## src/rtl/spi_rx_pingpong_ctrl.sv

```systemverilog
// Ping-pong sequencer for the 512-byte SPI receive buffer: writes the SPI byte stream
// into the free 256-byte bank and presents filled banks to the reader in order.
module spi_rx_pingpong_ctrl #(
   parameter int BankBytes = 256
) (
   input  logic       Clk,
   input  logic       nReset,
   input  logic       StartFill,
   input  logic [8:0] FillLen,
   output logic       FillAck,
   input  logic       Abort,
   input  logic       RxValid,
   input  logic [7:0] RxData,
   output logic       RxReady,
   output logic       FillBusy,
   output logic       RamWriteEnable,
   output logic [8:0] RamWriteAddr,
   output logic [7:0] RamWriteData,
   output logic       RdValid,
   output logic       RdBank,
   output logic [8:0] RdLen,
   input  logic [6:0] ConsWordAddr,
   output logic [7:0] RamReadAddr,
   input  logic       Release
);

   localparam logic [8:0] LP_BANK_LEN = 9'(BankBytes);

   typedef enum logic [1:0] {ST_IDLE, ST_FILL, ST_COMMIT} state_t;

   state_t          r_state, w_next;
   logic            r_wr_bank, r_rd_bank;
   logic [1:0]      r_full, w_full_nxt;
   logic [1:0][8:0] r_len;
   logic [8:0]      r_count, r_fill_len, w_len_clamp;
   logic            r_we;
   logic [8:0]      r_wa;
   logic [7:0]      r_wd;
   logic            w_start, w_accept, w_last, w_release;

   assign w_len_clamp = (FillLen == 9'd0 || FillLen > LP_BANK_LEN) ? LP_BANK_LEN : FillLen;
   // Full is sampled registered, so a bank released this cycle is fillable next cycle
   assign w_start     = (r_state == ST_IDLE) && StartFill && !r_full[r_wr_bank];
   assign w_accept    = RxValid && (r_state == ST_FILL);
   assign w_last      = w_accept && ((r_count + 9'd1) == r_fill_len);
   assign w_release   = Release && r_full[r_rd_bank];

   always_comb begin
      w_next = r_state;
      case (r_state)
         ST_IDLE:   if (w_start) w_next = ST_FILL;
         ST_FILL: begin
            if (Abort)       w_next = ST_IDLE;
            else if (w_last) w_next = ST_COMMIT;
         end
         ST_COMMIT: w_next = ST_IDLE;
         default:   w_next = ST_IDLE;
      endcase
   end

   // Commit and release always touch different banks, so both apply
   always_comb begin
      w_full_nxt = r_full;
      if (w_release) w_full_nxt[r_rd_bank] = 1'b0;
      if (r_state == ST_COMMIT) w_full_nxt[r_wr_bank] = 1'b1;
   end

   always_ff @(posedge Clk or negedge nReset) begin
      if (!nReset) begin
         r_state    <= ST_IDLE;
         r_wr_bank  <= 1'b0;
         r_rd_bank  <= 1'b0;
         r_full     <= '0;
         r_len      <= '0;
         r_count    <= '0;
         r_fill_len <= '0;
         r_we       <= 1'b0;
         r_wa       <= '0;
         r_wd       <= '0;
      end else begin
         r_state <= w_next;
         r_full  <= w_full_nxt;
         r_we    <= w_accept;
         if (w_start) begin
            r_count    <= '0;
            r_fill_len <= w_len_clamp;
         end else if (w_accept) begin
            r_count <= r_count + 9'd1;
         end
         if (w_accept) begin
            r_wa <= {r_wr_bank, r_count[7:0]};
            r_wd <= RxData;
         end
         if (r_state == ST_COMMIT) begin
            r_len[r_wr_bank] <= r_fill_len;
            r_wr_bank        <= ~r_wr_bank;
         end
         if (w_release) r_rd_bank <= ~r_rd_bank;
      end
   end

   assign FillAck        = w_start;
   assign RxReady        = (r_state == ST_FILL);
   assign FillBusy       = (r_state == ST_FILL);
   assign RamWriteEnable = r_we;
   assign RamWriteAddr   = r_wa;
   assign RamWriteData   = r_wd;
   assign RdValid        = r_full[r_rd_bank];
   assign RdBank         = r_rd_bank;
   assign RdLen          = r_len[r_rd_bank];
   assign RamReadAddr    = {r_rd_bank, ConsWordAddr};

endmodule

```

## config.mk

```make
export PLATFORM = ihp-sg13g2
export DESIGN_NAME = spi_rx_pingpong_ctrl
export DESIGN_NICKNAME = d
export VERILOG_FILES = /design/src/rtl/spi_rx_pingpong_ctrl.sv
export SDC_FILE = /design/constraint.sdc
export NUM_CORES = 1
export LEC_CHECK = 0
export ABC_CLOCK_PERIOD_IN_PS = 1500
export BUFFER_PORTS_ARGS = -buffer_cell sg13g2_buf_4
export CORE_ASPECT_RATIO = 0.8
export CORE_UTILIZATION = 54
export CTS_CLUSTER_SIZE = 5
export DETAILED_ROUTE_END_ITERATION = 6
export PLACE_DENSITY = 0.81
export SLEW_MARGIN = 20
export SYNTH_ARGS = -nofsm -noshare
export SYNTH_HDL_FRONTEND = slang
export SYNTH_SLANG_ARGS = --single-unit
```

## constraint.sdc

```tcl
create_clock -name Clk -period 1.5 [get_ports Clk]
set_input_delay 0.15 -clock Clk [delete_from_list [all_inputs] [get_ports Clk]]
set_output_delay 0.15 -clock Clk [all_outputs]
set_load 0.005 [all_outputs]
```

======== After elaboration in Yosys (flattened, before gate mapping) ========
Index checks and enable logic that the tools add are counted.
operators by class
  mux-type cells .......................... 22
  $add $sub $neg .......................... 1
  reduce and logical (&&, ||, !) cells .... 13
  equal/unequal tests ..................... 5
  $lt $le $gt $ge ......................... 5
  bitwise operators ....................... 5
operators by type and width
  kind                                                       count
  two-way mux 9 bit                                          6
  bitwise mux 18 bit                                         1
  two-way mux 2 bit                                          5
  adder 9 x 1 -> 9 bit (second input constant)               1
  demux 9 bit (select 1 bit)                                 1
  equality test 9 bit                                        1
  > comparator 9 bit (second input constant)                 1
  logical NOT 9 bit                                          1
  logical AND 1 bit                                          7
  two-way mux 1 bit                                          6
  < comparator 1 x 2 -> 1 bit (second input constant)        2
  case mux 2 bit (2 select lines)                            1
  != test 3 x 2 -> 1 bit (second input constant)             1
  bitwise AND 2 bit                                          1
  demux 1 bit (select 1 bit)                                 2
  equality test 2 x 1 -> 1 bit (second input constant)       1
  equality test 2 bit (second input constant)                1
  greater-or-equal comparator 1 bit (second input constant)  2
  logical NOT 2 bit                                          1
  != test 2 bit (second input constant)                      1
  NOT 1 bit                                                  2
  NOT 2 bit                                                  1
  bitwise OR 2 bit                                           1
  AND reduction 2 bit                                        1
  3 further kinds                                            3
storage, ports and cells
  register bits ........................... 60
  output and inout port bits .............. 40

======== Logic depth before layout (Yosys ltp) ========
Gate-level depths: netlist of the first run.
  depth in word-level cells ............... 9
  gate-level depth with buffers ........... 6
  depth with buffers taken out ............ 5

======== Worst setup path after synthesis of the first run ========
OpenSTA, ideal clock, no wires.
  path kind ............................... reg2reg
  start ................................... register r_wr_bank
  end ..................................... register r_fill_len[7]
  setup slack ............................. 317 ps
  stages on the path, launching flop included .. 5
  buffers on the path ..................... 1
  arrival ................................. 1061 ps
  required time ........................... 1378 ps
  cells stage by stage .................... dfrbpq_1 > mux2_1 > nor4_2 > buf_2 > mux2_1
between the ends
  word-level cells in the longest chain between the ends .. 4
ends and longest elaborated chain
  element                                               RTL line  RTL
  from (decl)                                           32        logic r_wr_bank, r_rd_bank;
  from (signal assigned)                                96        r_wr_bank <= ~r_wr_bank;
  two-way mux 1 bit (not written as such) (2 in a row)  43        assign w_start = (r_state == ST_IDLE) && StartFill && !r_full[r_wr_bank];
  logical NOT 1 bit                                     43
  logical AND 1 bit                                     43
  via FillAck                                           10        output logic FillAck,
  to (signal assigned)                                  86        r_fill_len <= w_len_clamp;
  to (decl)                                             35        logic [8:0] r_count, r_fill_len, w_len_clamp;
The timed path passes the listed nets, and every way through them passes these cells. The select of a mux whose other input is x is not followed.
A chain may end at the register's enable or synchronous reset.

======== Worst setup path in the final report of the first run ========
  start ................................... register r_wr_bank
  end ..................................... output port FillAck
between the ends
  word-level cells in the longest chain between the ends .. 4
ends and longest elaborated chain
  element                                               RTL line
  two-way mux 1 bit (not written as such) (2 in a row)  43
  logical NOT 1 bit                                     43
  logical AND 1 bit                                     43
  to (decl)                                             10
No other way between the ends. The select of a mux whose other input is x is not followed.

==> results of run 1 <==
-- stage by stage --
step           utilization, %  total power (W)  instance area (um2)
6_report                 72.4          0.00461                 6560
5_1_grt                  72.4          0.00480                 6560
4_1_cts                  71.1          0.00464                 6440
3_5_place_dp             65.9          0.00337                 5970
3_3_place_gp             65.9          0.00334                 5970
2_1_floorplan               -          0.00304                 5160
-- power groups by stage --
stage	combinational [W]	clock, W	sequential (W)
final	0.000696	0.00125	0.00266
after floorplan	0.000415	0	0.00262
after global placement	0.000670	0	0.00267
after detailed placement	0.000683	0	0.00269
after CTS	0.000696	0.00127	0.00267
after global routing	0.000770	0.00134	0.00269
-- worst max-delay path, stage by stage, from the launching register on --
cell,delay [ns]
sg13g2_dfrbpq_1,0.23
sg13g2_mux2_1,0.19
sg13g2_nor4_2,0.19
sg13g2_buf_2,0.18
sg13g2_buf_4,0.11
-- repair_timing --
item,in CTS,in global routing
resized for setup,0,1
setup buffers,1,0
hold buffers,3,7
hold endpoints to repair,3,9
pin swaps,1,0
endpoints found under the setup margin,1,1
-- synthesized netlist by cell type (5+ instances only) --
library cell,count
sg13g2_dfrbpq_1,60
sg13g2_mux2_1,49
sg13g2_buf_1,17
sg13g2_o21ai_1,15
sg13g2_nand2_1,12
sg13g2_xnor2_1,11
sg13g2_a21oi_1,10
sg13g2_nor2b_1,10
sg13g2_nor2_1,8
sg13g2_nand2b_1,7
sg13g2_inv_1,6
sg13g2_nand3b_1,5
sg13g2_nor4_1,5
sg13g2_xor2_1,5
-- worst max-delay path by stage --
stage / start / end / slack (ns) / depth (start not counted)
floorplan: r_wr_bank$_DFFE_PN0P_ / r_fill_len[7]$_DFFE_PN0P_ / 0.32 / 4
global placement: r_state[1]$_DFFE_PN0P_ / r_count[5]$_DFFE_PN0P_ / 0.26 / 5
detailed placement: r_count[0]$_DFFE_PN0P_ / r_state[0]$_DFFE_PN0P_ / 0.16 / 5
CTS: r_wr_bank$_DFFE_PN0P_ / FillAck / 0.03 / 4
global route: r_wr_bank$_DFFE_PN0P_ / FillAck / 0.02 / 4
finish: r_wr_bank$_DFFE_PN0P_ / FillAck / 0.11 / 4
-- flip-flops by register name, indices dropped and copies added (netlist names) --
name	cells
RamWriteEnable	1
r_state	2
r_fill_len	9
RamWriteData	8
r_full	2
r_wr_bank	1
r_count	9
r_len	18
RamWriteAddr	9
RdBank	1
-- kinds of logic (layout without fill, tap and decap cells) --
logic type	count (synthesis)	after routing	share of synthesized area (%)
flops	60	60	57.0
simple gates	64	64	11.7
xor+xnor	16	16	4.50
compound gates	31	31	5.91
mux	49	49	17.2
buf+inv	25	116	3.66
-- metal layers --
metal   vias to the layer above  track usage, %
Metal1                     1086               -
Metal3                       32            12.1
Metal5                        -               0
Metal4                        2          0.0258
Metal2                      890            16.8
-- area by class of cell --
cell class                      instances  share of cell area (%)
Clock buffer                           17                    5.98
Clock inverter                          4                   0.332
Inverter                                6                   0.498
Multi-Input combinational cell        160                    31.0
Sequential cell                        60                    44.8
Timing Repair Buffer                   89                    17.4
==> metrics list, run 1 <==
* Post-Route WL: a little under 9000 um
* Worst setup margin: approximately 0.11 ns
* Crit path kind: register to output pin
* Sequential Power Share: 57.7%
- For flop-to-flop paths, the worst setup slack is 0.11 ns.
* Type of the worst min-delay path: input port to register
- Remaining antenna violation count after routing: 0
- The design received a total of 0 well taps at floorplan.
* Maximum fanout along the worst path: 8
* Post-synth net total: 275
- Final standard cell count with taps included and fillers excluded: 336
- Maximum Capacitance Violations: 0
- Switching Share: 18.8%
* Synth Register Bits: 60
- Antenna violations before repair: 0
- Across the VDD grid, the largest voltage drop is around 8 mV.
- Worst slew pin tran: ~0.33 ns
- Port-buffer cells: 55
- For this run, the number of Yosys warnings is 1.
- The analysis attributes to net switching a power of 0.000867 W.
- Syn Std Cell Area: around 5200 um2
* Power Internal: 0.00375 W
* Final critical-path required period: approximately 1.4 ns
- In this run the biggest area consumer among cell types represents 57.0% of the synthesized area.
* Post-Syn Instances: approximately 250
* CTS tree: built
- Of all cell types, the one taking the most synthesized area is sg13g2_dfrbpq_1.
* Final Hold Vio Count: 0
- Number of max-fanout violations in the final report: 1
- Global-route congestion overflow total: 0
- Setup repair after global routing left no endpoint under its margin.
* Via-to-Cell Ratio: approximately 6.0
- Combinational power share: 15.1%
- Summed over all nets, the half-perimeter wirelength after detailed placement is about 6800 um.
- Die width: 144 um
- Row generation in the floorplan step produced 22 rows.
- In this run the power density over the cells is 703 nW/um2.
- Commonest non-fill, non-tap cells in the layout: sg13g2_dfrbpq_1 (60), sg13g2_buf_4 (56), sg13g2_mux2_1 (49), sg13g2_buf_1 (21), sg13g2_buf_8 (16)
* Clock Tree Root: sg13g2_buf_4
* Initial Utilization: 56.9%
- Number of optimization iterations in the first detailed-route pass: 4
- Startpoint of the lowest-slack register-to-register path: r_count[0]$_DFFE_PN0P_
- Clock input transition at the sequential cells of the worst setup and hold paths: 0.03 ns
- H-tree depth: 4
- Primary flip-flop cell chosen by synthesis mapping: sg13g2_dfrbpq_1
- Top achievable clock speed: 0.720 GHz
- After detailed routing, the wire length on Metal2 is about 4500 um.
- Critical Path Source Type: register
- Die area: 17,700 um2
- The repair_antennas step left the layout with diodes totalling 0.
- The region available for standard cell placement spans 9060 um2.
- Hold Path Cell Cnt: 3
* Global-route wire length before repair: 13,900 um
- Entering global routing, the biggest net connects 17 pins.
* Required @ worst endpoint: 1.35 ns
* Setup Slack @ Placement: ~0.16 ns
- Failing checks: fanout limit
* Top post-synthesis cells by area: sg13g2_dfrbpq_1 (57%), sg13g2_mux2_1 (17%), sg13g2_xnor2_1 (3.1%)
- Detail Route Metal3 WL: 4230 um
- The first routing iteration left 108 violations.
- The library cell used most frequently in the layout, excluding fill and tap cells, is sg13g2_dfrbpq_1.
- For this run, the post-layout net count is 364.
* Avg Cell Area, Syn: 21.1 um2
- Final setup viols: 0
* Total clock buffers created by CTS: 17
- In the finished design, the share of the clock period the worst path needs comes to between 90% and 100%.
- The tightest hold path in the finished design has a slack of 0.0222 ns.
* Portion of total power attributed to the clock network: between 20% and 30%
- After detailed placement, the design holds a cell count of 304.
- Residual DRC count: 0
- Clock tree synthesis found a total of 60 sinks.
- Reg-to-reg endpoint: r_state[1]$_DFFE_PN0P_
* Fill cell total of the finished layout: around 380
- The worst register-to-register path has a depth of 5.
* Share of layout cells above drive strength 1: 22.9%
* I/O pin cnt: 70
- Max_slew headroom: 87.0%
- In this run the most critical hold path is launched from Release.
* Sequential area share after synthesis: 57.0%
* Area Overhead vs Synth: 27.1%
- Registers take 2940 um2.
- Metal4 layer wire length in the routed design: around 130 um
- Global routing consumed, over all layers together, 7.09% of the routing resources.
- The analysis attributes to cell leakage a power of 214 nW.
- Multi-input gate area: 2030 um2
- Vias: 2,010
* Worst min-delay path endpoint: RdBank$_DFFE_PN0P_
- The number of max-slew violations in the final report was 0.
- Later-pin clock latency in the skew report: 0.33 ns
- The congestion estimate from routability-driven global placement came to 0.510.
- In this run the vertical extent of the chip is between 100 and 150 um.
- The worst setup path is captured at an output pin.
- Via count of the first global-routing pass: 2,120
- Average wire per standard cell: between 20 and 30 um
- Highest signal layer in the routed design: Metal5
* Maximum buffer depth of the clock tree: 2
* Setup Skew: 0.00614 ns
* Run status: finished, violations left
- Counting distinct cell types in the post-synthesis netlist gives 29.
- For the final routed database, the setup TNS stands at 0 ns.
- Worst Path Arrival: 1.24 ns
Note: power is estimated with default switching activity, not from simulation.
==> inputs of run 2 (changes only) <==
--- a/config.mk
+++ b/config.mk
@@ -12,6 +12,7 @@
 export CTS_CLUSTER_SIZE = 5
 export DETAILED_ROUTE_END_ITERATION = 6
 export PLACE_DENSITY = 0.81
+export RECOVER_POWER = 50
 export SLEW_MARGIN = 20
 export SYNTH_ARGS = -nofsm -noshare
 export SYNTH_HDL_FRONTEND = slang
==> metrics list, run 2 (synthesis gave the netlist of run 1 again) <==
* Run status: finished, violations left
- Number of optimization iterations in the first detailed-route pass: 4
- Entering global routing, the biggest net connects 17 pins.
- Internal power comes to 0.00372 W.
* Category of the worst setup path capture point: output pin
* Worst setup margin: approximately 0.11 ns
- Unrepaired setup endpoints after global routing: false
* Placer congestion estimate: about 0.51
* Residual DRC count: 0
- Maximum fanout along the worst path: 8
* Maximum Capacitance Violations: 0
* Number of antenna repair diodes: 0
* Antenna violations before repair: 0
* Worst Path Arrival: 1.24 ns
- Number of tap instances: 0
- Wires add up to 8890 um.
- The first global-routing pass estimated 13,900 um of wire.
- Fill cell total of the finished layout: 377
* Type of the worst min-delay path: input port to register
- The initialized floorplan defines 22 standard-cell rows.
* Crit path from: r_wr_bank$_DFFE_PN0P_
* Static power due to leakage: ~210 nW
- After clock tree synthesis, the clock-pin slew on the worst setup and hold paths is 0.03 ns.
- In the finished design, the share of the clock period the worst path needs comes to 92.6%.
* Remaining antenna violation count after routing: 0
- The routed design could run at a clock period as short as 1.39 ns.
* Vias: about 2k
- Clock Tree Root: sg13g2_buf_4
* Starting DRT DRC Count: 110
* Final Hold Vio Count: 0
- Setup Slack @ Placement: 0.159 ns
- The finished cells cover 6550 um2.
- The worst register-to-register path has a depth of 5.
- Commonest non-fill, non-tap cells in the layout: sg13g2_dfrbpq_1 (60), sg13g2_mux2_1 (49), sg13g2_buf_4 (37), sg13g2_buf_1 (23), sg13g2_dlygate4sd2_1 (18)
- Global-route congestion overflow total: 0
* Number of max-slew violations in the final report: 0
- STA puts the critical path data required time at 1.35 ns.
* Crit path kind: register to output pin
- Maximum vdd drop: 8.04 mV
- Number of max-fanout violations in the final report: 1
- Register with the highest flop count: r_len
* Summed negative setup slack over all endpoints: 0 ns
- Max_slew headroom: 87.2%
- Dividing the detail-routed via count by the number of cells gives about 6.0.
* I/O pin cnt: 70
- The H-tree was split into 4 levels.
- Setup Skew: ~0.0062 ns
* Flip-flop count of the largest register after layout: 18
- TritonCTS built the clock tree.
- Via count of the first global-routing pass: 2,120
- Total clock buffers created by CTS: 17
- For the pin with the worst max-slew slack, the measured transition is 0.321 ns.
* Critical Path Sink: FillAck
* Final setup viols: 0
- Combinational power share: 14.7%
- The library cell used most frequently in the layout, excluding fill and tap cells, is sg13g2_dfrbpq_1.
- Sinks on the clock net: 60
* Average wire per standard cell: 26.5 um
* Switching Share: about a fifth
* Top achievable clock speed: 0.720 GHz
- The checks that failed: fanout limit.
* Port-buffer cells: 55
- Sequential Power Share: 57.9%
* Reg2reg setup slack: 0.11 ns
- Critical Path Source Type: register
- The die is 144 um wide.
- Reg-to-reg endpoint: r_state[1]$_DFFE_PN0P_
- The die is 122 um tall.
- The core region is 9060 um2.
- The worst register-to-register path begins at r_count[0]$_DFFE_PN0P_.
- Initial Utilization: 56.9%
* Area Overhead vs Synth: 26.9%
- Summed over all nets, the switching power comes to 0.000856 W.
* Pwr Density: around 700 nW/um2
- Cells fill 72.3% of the core in the end.
- The clock passes through at most 2 buffers.
- Detailed placement ended at an HPWL of around 6800 um.
- Die area: 17,700 um2
- Total Routing Usage GR: slightly above 7%
- In this run, the clock network consumes 27.4% of the power.
* Cell Area, Placed: 5970 um2
* Final net count: 364
- Cells with a size suffix above 1 make up 17.0% of the layout.
* Later-pin clock latency in the skew report: ~0.33 ns
[run 2: cell count changes in the layout (fill, tap and decap cells not counted)]
cell / before / now
sg13g2_dlygate4sd2_1: 0 / 18
sg13g2_buf_4: 56 / 37
sg13g2_buf_1: 21 / 23
sg13g2_buf_2: 3 / 2
[run 2: per-layer routing]
metal | share of wire, % | routed length [um] | global-route usage, %
Metal5 | 0 | 0 | 0
Metal2 | 51 | 4550 | 16.8
Metal4 | 1.3 | 118 | 0.0258
Metal3 | 48 | 4230 | 12.1
[run 2: how the worst min path moves through the flow]
stage | from | end | cells after the start | slack [ns]
after CTS | nReset | r_len[8]$_DFFE_PN0P_ | 1 | 0.001
after global placement | RamWriteAddr[3]$_DFFE_PN0P_ | RamWriteAddr[3]$_DFFE_PN0P_ | 2 | 0.28
after floorplan | nReset | RamWriteAddr[0]$_DFFE_PN0P_ | 0 | 0.25
after detailed placement | r_len[15]$_DFFE_PN0P_ | r_len[15]$_DFFE_PN0P_ | 2 | 0.28
final | Release | RdBank$_DFFE_PN0P_ | 3 | 0.02
after global routing | Release | RdBank$_DFFE_PN0P_ | 3 | 0.002
[run 2: worst max-delay path, cell delays in order, from the launching register on]
cell	delay, ns
sg13g2_dfrbpq_1	0.23
sg13g2_mux2_1	0.19
sg13g2_nor4_2	0.19
sg13g2_buf_2	0.18
sg13g2_buf_4	0.11
[run 2: through the flow]
stage,total power (W),cells,hold WS (ns)
finish,0.00458,336,0.0227
global route,0.00477,336,0.00214
CTS,0.00464,329,0.000999
detailed placement,0.00337,304,0.281
global placement,0.00334,304,0.276
floorplan,0.00304,245,0.247
[run 2: power groups by stage]
| stage | clock network [W] | registers [W] | logic, W |
|---|---|---|---|
| finish | 0.00126 | 0.00265 | 0.000675 |
| CTS | 0.00127 | 0.00267 | 0.000696 |
| global placement | 0 | 0.00267 | 0.000670 |
| global route | 0.00134 | 0.00268 | 0.000748 |
| floorplan | 0 | 0.00262 | 0.000415 |
| detailed placement | 0 | 0.00269 | 0.000683 |
[run 2: cell type report]
class | instances | area (um2) | share of cell area [%]
clock buffers | 17 | 392 | 5.98
clock inverters | 4 | 21.8 | 0.332
inverters | 6 | 32.7 | 0.499
multi-input cells | 160 | 2030 | 31.0
flip-flops and latches | 60 | 2940 | 44.9
repair buffers | 89 | 1130 | 17.3
[run 2: what timing repair did]
item,4_1_cts,5_1_grt
setup buffers,1,0
pin swaps,1,0
endpoints found under the hold margin,3,9
hold buffers,3,7
setup endpoints to repair,1,1
gates resized for setup,0,1
==> inputs of run 3 (changes only) <==
--- a/config.mk
+++ b/config.mk
@@ -7,7 +7,7 @@
 export LEC_CHECK = 0
 export ABC_CLOCK_PERIOD_IN_PS = 1500
 export BUFFER_PORTS_ARGS = -buffer_cell sg13g2_buf_4
-export CORE_ASPECT_RATIO = 0.8
+export CORE_ASPECT_RATIO = 0.5
 export CORE_UTILIZATION = 54
 export CTS_CLUSTER_SIZE = 5
 export DETAILED_ROUTE_END_ITERATION = 6
==> metrics list, run 3 (synthesis gave the netlist of run 1 again) <==
- The first global-routing pass estimated around 15,000 um of wire.
- Worst setup margin: between 0.1 and 0.15 ns
- Across all layers, the routed design uses 2,090 vias.
- Final net count: 361
* Critical Path Source Type: register
- 0 antenna diodes ended up in the layout.
- Most frequent standard cell in the layout excluding fill and tap cells: sg13g2_dfrbpq_1
- Wires add up to around 9500 um.
- Final standard cell area without fillers: 6510 um2
- Final critical-path required period: between 1 and 1.5 ns
* Slowest cell delay on critical path: about 0.21 ns
* Cell Area, Placed: 5970 um2
- Crit-path most repeated cell: sg13g2_buf_4
- TritonCTS built the clock tree.
- For the pin with the worst max-slew slack, the measured transition is 0.308 ns.
- Dividing total power by cell area gives a power density of approximately 710 nW/um2.
- Run status: finished, violations left
* Number of optimization iterations in the first detailed-route pass: 6
* Number of max-fanout violations in the final report: 1
- Chip height: 104 um
* Area Overhead vs Synth: 26.1%
- In the final layout, the share of cells above drive strength 1 is a little over 20%.
- Hold Path Cell Cnt: 2
* Maximum Capacitance Violations: 0
* Residual DRC count: 0
- After filler insertion, the fill cell instance count of the layout stands at 352.
- Average wire per standard cell: 28.5 um
- Worst R2R Path Depth: 5
- Data on the critical path arrives at its endpoint at roughly 1.2 ns.
- HPWL after DPL: 6980 um
- The number of global-route vias before repair is 2,202.
- Setup violations remaining at the end of the flow were counted as 0.
- Die width: around 170 um
* Die area: 18,000 um2
* Slowest stage cell, crit path: sg13g2_dfrbpq_2
- The initial utilization of the core area, before any placement, comes to between 50% and 60%.
- Crit path kind: register to output pin
* Register with the highest flop count: r_len
* I/O pin cnt: 70
* Max_slew headroom: 87.7%
* Core Footprint: 8850 um2
- In this run the remaining antenna-violating nets after routing total 0.
- Top achievable clock speed: ~0.73 GHz
- STA puts the critical path data required time at 1.35 ns.
- The final-report hold violation count came to 0.
* Launch instance of the worst min-delay path: RxData[1]
- The floorplan has 17 rows.
- Clock Tree Root: sg13g2_buf_4
* Failing checks: fanout limit
- Commonest non-fill, non-tap cells in the layout: sg13g2_dfrbpq_1 (59), sg13g2_mux2_1 (49), sg13g2_buf_4 (48), sg13g2_buf_1 (23), sg13g2_buf_8 (16)
* Total Routing Usage GR: 7.47%
- VDD sags by at most approximately 9.2 mV.
- Maximum buffer depth of the clock tree: 2
- Setup Slack @ Placement: 0.212 ns
* Category of the worst setup path capture point: output pin
- The tightest min-delay check is of the input port to register type.
- Antenna violations before repair: 0
- In the finished design, the share of the clock period the worst path needs comes to 91.9%.
- Final standard cell count with taps included and fillers excluded: 333
- For hold timing, the worst endpoint is RamWriteData[1]$_DFFE_PN0P_.
- Largest net degree at the start of global routing: 17
* Placed instance count: roughly 300
- Unrepaired setup endpoints after global routing: false
- Flip-flop count of the largest register after layout: 18
- The completed layout was analyzed and its total power is 0.00462 W.
- The count of buffers added on input and output ports is 55.
* Startpoint of the lowest-slack register-to-register path: r_count[0]$_DFFE_PN0P_
* Placer congestion estimate: 0.483
* Maximum fanout along the worst path: 8
- Reg2reg setup slack: about 0.18 ns
* Total clock buffers created by CTS: 17
* CP Cell Sequence: mux2_1 -> nor4_2 -> buf_2 -> buf_4 -> buf_4
- Starting DRT DRC Count: 95
- Summed negative setup slack over all endpoints: 0 ns
- Counting every sink on the clock net gives 60.
- In this run the critical register-to-register path is captured at r_state[1]$_DFFE_PN0P_.
- Static power due to leakage: 204 nW
- Setup Skew: 0.00529 ns
- In the routed layout, each cell is associated on average with a via count of 6.28.
- H-tree depth: 4
- Clock input transition at the sequential cells of the worst setup and hold paths: 0.03 ns
* Number of tap instances: 0
* Global-route congestion overflow total: 0
- Number of max-slew violations in the final report: 0
- The later pin in the worst-skew pair is clocked with a latency of around 0.33 ns.
run 3: cell types whose count changed in the layout (fill, tap and decap cells not counted), sizes merged:
cell and delta:
dlygate4sd2 -10, buf +10, dlygate4sd3 -3
run 3: worst max-delay path by stage:
stage / startpoint / end / slack (ns) / cells past startpoint
2_1_floorplan: r_wr_bank$_DFFE_PN0P_ / r_fill_len[7]$_DFFE_PN0P_ / 0.32 / 4
3_3_place_gp: r_wr_bank$_DFFE_PN0P_ / r_fill_len[1]$_DFFE_PN0P_ / 0.28 / 5
3_5_place_dp: r_count[0]$_DFFE_PN0P_ / r_state[1]$_DFFE_PN0P_ / 0.21 / 5
4_1_cts: r_wr_bank$_DFFE_PN0P_ / FillAck / 0.04 / 5
5_1_grt: r_count[0]$_DFFE_PN0P_ / r_state[0]$_DFFE_PN0P_ / 0.02 / 5
6_report: r_wr_bank$_DFFE_PN0P_ / FillAck / 0.12 / 5
run 3: final cells by class:
type / count / area (um2) / share of cell area, %
flip-flops and latches: 60 / 2940 / 45.2
multi-input cells: 160 / 2030 / 31.2
repair buffers: 86 / 1090 / 16.7
clock buffers: 17 / 392 / 6.02
inverters: 6 / 32.7 / 0.502
clock inverters: 4 / 21.8 / 0.335
run 3: power breakdown:
group	internal, W	total (W)	switching, W
Clock	0.000809	0.00126	0.000455
Combinational	0.000427	0.000702	0.000275
Sequential	0.00250	0.00266	0.000157
Total	0.00374	0.00462	0.000887
run 3: repair_timing:
item | in CTS | in global routing
hold endpoints to repair | 1 | 6
gates resized for setup | 2 | 2
hold buffers | 1 | 6
cloned | 0 | 0
pin swaps | 1 | 0
setup buffers | 1 | 0
endpoints found under the setup margin | 1 | 1
run 3: per-layer routing:
layer	up-vias	global-route usage [%]	share of wire, %	wire length, um
Metal1	1068	-	-	-
Metal2	989	19.3	55	5190
Metal3	30	11.6	44	4170
Metal4	3	0.0259	1.1	102
Metal5	-	0	0.14	13
run 3: through the flow:
step | utilization [%] | hold slack, ns
final | 73.5 | 0.0208
after global routing | 73.5 | 0.000701
after CTS | 72.4 | 0.00105
after detailed placement | 67.5 | 0.281
after global placement | 67.5 | 0.273
after floorplan | - | 0.247
run 3: worst max-delay path: cells and delay by family (launching register included):
kind / cells / cell delay (ns)
buffers and inverters: 3 / 0.37
flip-flops: 1 / 0.21
multiplexers: 1 / 0.18
AND/OR/NAND/NOR: 1 / 0.14
